$ cat config.mk
export PLATFORM = asap7
export DESIGN_NAME = mac_vec_sequencer
export DESIGN_NICKNAME = d
export VERILOG_FILES = /design/src/rtl/mac_vec_sequencer.sv
export SDC_FILE = /design/constraint.sdc
export NUM_CORES = 1
export LEC_CHECK = 0
export BUFFER_PORTS_ARGS = -buffer_cell BUFx2_ASAP7_75t_R
export CAP_MARGIN = 30
export CORE_ASPECT_RATIO = 1.5
export CORE_MARGIN = 1.5
export CORE_UTILIZATION = 44
export CORNER = TC
export DETAILED_ROUTE_END_ITERATION = 7
export PLACE_DENSITY_LB_ADDON = 0.12
export SYNTH_ARGS = -nofsm -noshare
export SYNTH_HDL_FRONTEND = slang
export SYNTH_SLANG_ARGS = --single-unit
$ cat constraint.sdc
# times in ps, capacitances in fF
create_clock -name clk -period 470 [get_ports clk]
set_input_delay 23.5 -clock clk [delete_from_list [all_inputs] [get_ports clk]]
set_output_delay 23.5 -clock clk [all_outputs]
set_load 1 [all_outputs]
$ cat src/rtl/mac_vec_sequencer.sv
// ============================================================================
//  Module      : mac_vec_sequencer
//  Description : Initiator side of the mac_cell operand interface. Accepts a
//                stream of (a,b) operand beats over valid/ready, drives one
//                external mac_cell and chains its acc_out back into acc_in.
//                Emits one dot-product result per vector over valid/ready.
//
//  Ports
//    clk          in   1      clock, all state updates on rising edge
//    rst          in   1      synchronous reset, active low (0 = reset)
//    in_valid     in   1      operand beat valid
//    in_ready     out  1      sequencer can accept a beat
//    in_a         in   A_W    operand a
//    in_b         in   A_W    operand b
//    in_last      in   1      beat is the final element of the vector
//    mac_a        out  A_W    to mac_cell.a (registered)
//    mac_b        out  A_W    to mac_cell.b (registered)
//    mac_acc_in   out  ACC_W  to mac_cell.acc_in (combinational mux)
//    mac_acc_out  in   ACC_W  from mac_cell.acc_out
//    res_valid    out  1      result valid (registered)
//    res_ready    in   1      result consumer ready
//    res_data     out  ACC_W  dot product (mac_acc_out while res_valid)
//    res_count    out  CNT_W  accepted elements in the vector, saturating
//
//  Revision    : 1.0  initial release
// ============================================================================
`default_nettype none

module mac_vec_sequencer #(
    parameter int A_W   = 16,
    parameter int ACC_W = 32,
    parameter int CNT_W = 8
) (
    input  logic             clk,
    input  logic             rst,
    input  logic             in_valid,
    output logic             in_ready,
    input  logic [A_W-1:0]   in_a,
    input  logic [A_W-1:0]   in_b,
    input  logic             in_last,
    output logic [A_W-1:0]   mac_a,
    output logic [A_W-1:0]   mac_b,
    output logic [ACC_W-1:0] mac_acc_in,
    input  logic [ACC_W-1:0] mac_acc_out,
    output logic             res_valid,
    input  logic             res_ready,
    output logic [ACC_W-1:0] res_data,
    output logic [CNT_W-1:0] res_count
);

    typedef enum logic [1:0] {
        S_ACCUM  = 2'd0,
        S_DRAIN  = 2'd1,
        S_RESULT = 2'd2
    } state_t;

    localparam logic [CNT_W-1:0] c_CNT_MAX = {CNT_W{1'b1}};

    state_t           r_state;
    state_t           w_state_nxt;
    logic             r_first;      // next presented element starts a new sum
    logic             r_issued;     // a beat is on mac_a/mac_b this cycle
    logic             r_res_valid;
    logic [A_W-1:0]   r_mac_a;
    logic [A_W-1:0]   r_mac_b;
    logic [CNT_W-1:0] r_count;
    logic             w_in_ready;
    logic             w_accept;
    logic             w_res_take;

    // Next-state and handshake decode. in_ready is gated by rst directly so
    // that nothing is accepted while reset is held.
    always_comb begin
        w_state_nxt = r_state;
        w_in_ready  = 1'b0;
        case (r_state)
            S_ACCUM: begin
                w_in_ready = rst;
                if (in_valid && rst && in_last) begin
                    w_state_nxt = S_DRAIN;
                end
            end
            S_DRAIN: begin
                w_state_nxt = S_RESULT;
            end
            S_RESULT: begin
                if (res_ready) begin
                    w_state_nxt = S_ACCUM;
                end
            end
            default: begin
                w_state_nxt = S_ACCUM;
            end
        endcase
    end

    assign w_accept   = in_valid && w_in_ready;
    assign w_res_take = (r_state == S_RESULT) && res_ready;

    always_ff @(posedge clk) begin
        if (!rst) begin
            r_state     <= S_ACCUM;
            r_first     <= 1'b1;
            r_issued    <= 1'b0;
            r_res_valid <= 1'b0;
            r_mac_a     <= '0;
            r_mac_b     <= '0;
            r_count     <= '0;
        end else begin
            r_state     <= w_state_nxt;
            r_res_valid <= (w_state_nxt == S_RESULT);
            r_issued    <= w_accept;

            // Non-accept cycles present zero operands, so the MAC just
            // recirculates its sum.
            if (w_accept) begin
                r_mac_a <= in_a;
                r_mac_b <= in_b;
                if (r_count != c_CNT_MAX) begin
                    r_count <= r_count + 1'b1;
                end
            end else begin
                r_mac_a <= '0;
                r_mac_b <= '0;
            end

            // first stays set through the cycle the first element sits on
            // the MAC inputs, so that element is added to zero rather than
            // to whatever acc_out held from the previous vector.
            if (w_res_take) begin
                r_first <= 1'b1;
                r_count <= '0;
            end else if (r_issued) begin
                r_first <= 1'b0;
            end
        end
    end

    assign in_ready   = w_in_ready;
    assign mac_a      = r_mac_a;
    assign mac_b      = r_mac_b;
    assign mac_acc_in = r_first ? '0 : mac_acc_out;
    assign res_valid  = r_res_valid;
    assign res_data   = mac_acc_out;
    assign res_count  = r_count;

endmodule

`default_nettype wire

==> results_dict.tcl, run 1 <==
set metrics [dict create \
    status "finished clean" \
    hold_violations 0 \
    stdcell_area_um2 45.26 \
    setup_tns_ps 0 \
    syn_avg_cell_area_um2 0.1212 \
    min_from "rst" \
    place_area_um2 39.66 \
    multi_input_comb_area_um2 10.09 \
    wl_m3_um 359 \
    core_um2 61.24 \
    path_buf_inv 1 \
    yosysUniqueCellTypes 24 \
    wl_per_cell_um 1.659 \
    cts_tree "done" \
    cp_max_fo 33 \
    slew_headroom_pct 42.06 \
    dieArea_um2 121.5 \
    grt_max_degree 45 \
    post-route-util_pct 73.90 \
    cts_hold_buf 67 \
    n_antenna_cell 0 \
    ys_seq_area_share_pct 45.81 \
    area_growth_pct 61.58 \
    p_leak_nw 42.79 \
    cp_top_family "flip-flops" \
    rsz0062_at_grt "false" \
    netlist_instances 231 \
    fin_crit_ps 279.6 \
    crit_arrival_ps 256 \
    cpPeakStageDelay_ps 125 \
    top_layer_used "M5" \
    slowest_stage "DFFHQNx1" \
    p_per_area_mw_per_mm2 4984 \
    ir_drop_mv 1.401 \
    crit_path_end_kind "output port" \
    finalSetupViolations 0 \
    start_util_pct 45.74 \
    dp_hpwl_um 682.4 \
    pin_count 175 \
    min_to "r_state[1]" \
    drt_pass1_iterations 2 \
    whs_ps 4.211 \
    worst_pin_slew_ps 185.4 \
    htree_num_levels 2 \
    die_h_um 12.77 \
    clock_sinks 44 \
    grt_usage_pct 8.340 \
    clock_latency_ps 54 \
    regToRegSetupSlack_ps 208 \
    yosys_warnings 1 \
    final_common_cell "BUFx2" \
    final_cell_mix "247 x BUFx2, 65 x AND2x2, 46 x INVx1" \
    slew_violations 0 \
    drive_above_1_share_pct 72.56 \
    drtIter0Drc 23 \
    clock.fmax_mhz 3576 \
    wl_m2_um 301 \
    drc 0 \
    path_depth 2 \
    grt_pass1_vias 2536 \
    reg2reg_depth 3 \
    cts.clk_slew.worst_paths_ps 39 \
    rows 35 \
    cts_setup_buffers 0 \
    critPathRequiredTime_ps 447 \
    drt-total-wl_um 848 \
    worstPathCellList "AND2x2 > BUFx2" \
    nNetsFinal 509 \
    hold_path_class "in -> reg" \
    gp_congestion 0.5385 \
    r2r-start "r_state[0]" \
    antenna_left 0 \
    syn_area_um2 28.01 \
    hold_path_depth 3 \
    root_buffer "BUFx2" \
    vias_per_cell 4.933 \
    die_w_um 9.514 \
    io_buffers 174 \
    crit_type "reg -> out" \
    route.m4.wl_um 124 \
    synth_nets 300 \
    cts_buffer_depth 2 \
    grt_first_pass_wirelength_um 1276 \
    clock_skew_ps 4.455 \
    cts_made_buffers 5 \
    startpoint_type "flip-flop" \
    r2r-end "res_count[6]" \
    fill_cells 359 \
    num_vias 2521 \
    grt-ovfl-total 0 \
    cts-resized-gates 0 \
    yosys_register_bits 44 \
    fin_crit_sh_pct 59.49 \
    drv_cap 0 \
    ff_latch_area_um2 12.83 \
]
report_power, final:
part,total (mW),internal (mW),switching [mW]
Combinational,0.0505,0.0317,0.0187
Sequential,0.118,0.115,0.00321
Clock,0.0574,0.0227,0.0346
Total,0.226,0.169,0.0566
cells by family after synthesis:
kind of cell / synth area share, %
buffers and inverters: 18.17
AO/OA/AOI/OAI: 7.444
flip-flops: 45.81
AND/OR/NAND/NOR: 28.58
cell type report:
class                      instances  area share [%]
timing repair buffer             241           38.82
sequential                        44           28.35
multi-input combinational        102           22.29
tap                               70           4.510
inverter                          46           4.446
clock buffer                       7           1.418
clock inverter                     1          0.1611
per-stage QoR:
| step | std cells | worst slack [ps] | power, mW |
|---|---|---|---|
| floorplan | 231 | 267.3 | 0.1439 |
| global placement | 436 | 213.0 | 0.1637 |
| detailed placement | 436 | 211.8 | 0.1639 |
| CTS | 511 | 187.3 | 0.2271 |
| global route | 511 | 175.9 | 0.2329 |
| finish | 511 | 190.4 | 0.2256 |
worst max-delay path by stage:
stage | startpoint | end | slack, ps
after floorplan | res_count[2] | res_count[7] | 267
after global placement | r_state[0] | res_count[5] | 213
after detailed placement | r_state[0] | res_count[5] | 212
after CTS | r_first | mac_acc_in[29] | 187
after global routing | r_first | mac_acc_in[2] | 176
final | r_first | mac_acc_in[29] | 190
synthesized netlist by cell type (all sizes together):
cell | count | area [um2]
AND2 | 65 | 5.686
AND3 | 3 | 0.2624
AND4 | 1 | 0.1166
AND5 | 2 | 0.2333
AO21 | 1 | 0.08748
AOI21 | 3 | 0.3499
AOI211 | 5 | 0.8748
AOI221 | 1 | 0.2041
BUF | 39 | 3.076
DFFHQN | 44 | 12.83
INV | 46 | 2.012
NAND2 | 2 | 0.1750
NAND3 | 1 | 0.1604
NOR2 | 4 | 0.3499
NOR3 | 2 | 0.3208
OA21 | 1 | 0.1021
OA211 | 3 | 0.3499
OAI21 | 1 | 0.1166
OR2 | 1 | 0.08748
OR3 | 1 | 0.08748
OR4 | 4 | 0.4082
OR5 | 1 | 0.1166
sequential cells by signal, indices dropped and copies added (netlist names):
signal and cells:
r_issued 1, res_count 8, r_first 1, mac_a 16, mac_b 16, r_state 2
worst reg2reg max path, stage delays in order (launching register included):
cell	delay [ps]
DFFHQNx1	78
AND4x2	105
AND3x1	54
AOI221x1	21
per-layer routing:
layer / vias to the layer above / GRT usage [%]
M1: 1076 / -
M2: 1185 / 16.35
M3: 191 / 16.28
M4: 69 / 4.522
M5: 0 / 3.897
M6: 0 / 0
M7: - / 0
Note: power is estimated with default switching activity, not from simulation.
==> run 2: changes to the inputs <==
--- a/config.mk
+++ b/config.mk
@@ -9,7 +9,7 @@
 export CAP_MARGIN = 30
 export CORE_ASPECT_RATIO = 1.5
 export CORE_MARGIN = 1.5
-export CORE_UTILIZATION = 44
+export CORE_UTILIZATION = 41
 export CORNER = TC
 export DETAILED_ROUTE_END_ITERATION = 7
 export PLACE_DENSITY_LB_ADDON = 0.12
==> constraint.sdc (replaced) <==
# times in ps, capacitances in fF
create_clock -name clk -period 290 [get_ports clk]
set_input_delay 14.5 -clock clk [delete_from_list [all_inputs] [get_ports clk]]
set_output_delay 14.5 -clock clk [all_outputs]
set_load 1 [all_outputs]
==> results_dict.tcl, run 2 (synthesized netlist as in run 1, its figures left out) <==
set metrics [dict create \
    cpPeakStageDelay_ps 79 \
    final_common_cell "BUFx2" \
    die_w_um 9.748 \
    drive_above_1_share_pct 73.17 \
    clock.fmax_mhz 3857 \
    drc 0 \
    path_buf_inv 1 \
    startpoint_type "flip-flop" \
    rows 37 \
    ir_drop_mv 4.833 \
    drv_cap 0 \
    grt_usage_pct 8.293 \
    m2_usage_pct 13.81 \
    htree_num_levels 2 \
    fill_cells 355 \
    drt_pass1_iterations 2 \
    drtIter0Drc 59 \
    dp_hpwl_um 695.4 \
    antenna_left 0 \
    slowest_stage "DFFHQNx1" \
    crit_arrival_ps 305 \
    cts_made_buffers 5 \
    die_h_um 13.12 \
    rsz0062_at_grt "false" \
    io_buffers 174 \
    grt-ovfl-total 0 \
    hold_path_class "in -> reg" \
    nNetsFinal 519 \
    cp_max_fo 23 \
    setup_tns_ps 0 \
    dieArea_um2 127.9 \
    cts_buffer_depth 2 \
    vias_per_cell 5.095 \
    grt_max_degree 27 \
    ff_latch_area_um2 12.83 \
    busiest_layer "M3" \
    clock_sinks 44 \
    finalSetupViolations 0 \
    grt_pass1_vias 2738 \
    critPathRequiredTime_ps 335 \
    final_cell_mix "254 x BUFx2, 65 x AND2x2, 46 x INVx1" \
    worstPathCellList "AND4x2 > BUFx3 > AND2x2" \
    fin_crit_sh_pct 89.41 \
    drt-total-wl_um 895 \
    gp_congestion 0.5558 \
    grt_util_m4_pct 4.786 \
    cts.clk_slew.worst_paths_ps 45 \
    area_growth_pct 66.95 \
    grt_first_pass_wirelength_um 1386 \
    slew_violations 0 \
    n_antenna_cell 0 \
    cp_top_family "simple AND/OR/NAND/NOR gates" \
    status "finished clean" \
    hold_violations 0 \
    pin_count 175 \
    num_vias 2675 \
    start_util_pct 41.87 \
    place_area_um2 39.95 \
    p_leak_nw 44.77 \
    core_um2 66.89 \
    worst_pin_slew_ps 98.13 \
    wl_per_cell_um 1.705 \
    p_per_area_mw_per_mm2 9113 \
    root_buffer "BUFx2" \
    clock_skew_ps 6.467 \
    fin_crit_ps 259.3 \
    stdcell_area_um2 46.76 \
    crit_type "reg -> reg" \
    multi_input_comb_area_um2 10.09 \
    grt_use_m3_pct 17.16 \
    clock_latency_ps 57 \
    crit_path_end_kind "flip-flop" \
    cts_tree "done" \
    slew_headroom_pct 69.33 \
]
[run 2: tightest hold or removal path: stages]
cell and delay (ps):
BUFx2 15, BUFx2 17, BUFx2 17, AND2x2 19
[run 2: per-layer routing]
layer  share of wire [%]  routed length [um]
M7                     0                   0
M6                     0                   0
M5                   9.8                  88
M4                    11                  96
M3                    48                 430
M2                    31                 280
[run 2: final cells by class]
| cell class | count | area share [%] |
|---|---|---|
| clock buffers | 7 | 2.650 |
| repair buffers | 251 | 39.20 |
| inverters | 46 | 4.303 |
| multi-input cells | 102 | 21.58 |
| well taps | 74 | 4.615 |
| flip-flops and latches | 44 | 27.44 |
| clock inverters | 1 | 0.2183 |
[run 2: report_power, final]
group          total (mW)  leakage, nW  internal, mW  switching (mW)
Sequential          0.189         9.79         0.186         0.00357
Combinational      0.0858         33.1        0.0529          0.0329
Clock               0.151         1.90        0.0880          0.0632
Total               0.426         44.8         0.326          0.0996
[run 2: final timing paths]
path,startpoint,end,slack (ps),cells after the start
min,in_last,r_state[0],3,4
max reg2reg,r_state[0],mac_b[2],31,3
min reg2reg,r_issued,r_first,51,1
max,r_state[0],mac_b[2],31,3
[run 2: per-stage QoR]
stage          cells  power (mW)  setup slack (ps)  hold slack, ps  utilization [%]
2_1_floorplan    231      0.2332             87.29           17.59                -
3_3_place_gp     442      0.2659             43.45           38.35            59.72
3_5_place_dp     442      0.2663             37.82           38.55            59.72
4_1_cts          520      0.4269             35.72          0.9658            69.35
5_1_grt          525      0.4382             23.41         0.02359            69.90
6_report         525      0.4261             30.71           2.969            69.90
[run 2: repair_timing]
action | in CTS | in global routing
resized for setup | 0 | 0
hold buffers | 70 | 5
hold endpoints to repair | 42 | 5
setup buffers | 0 | 0
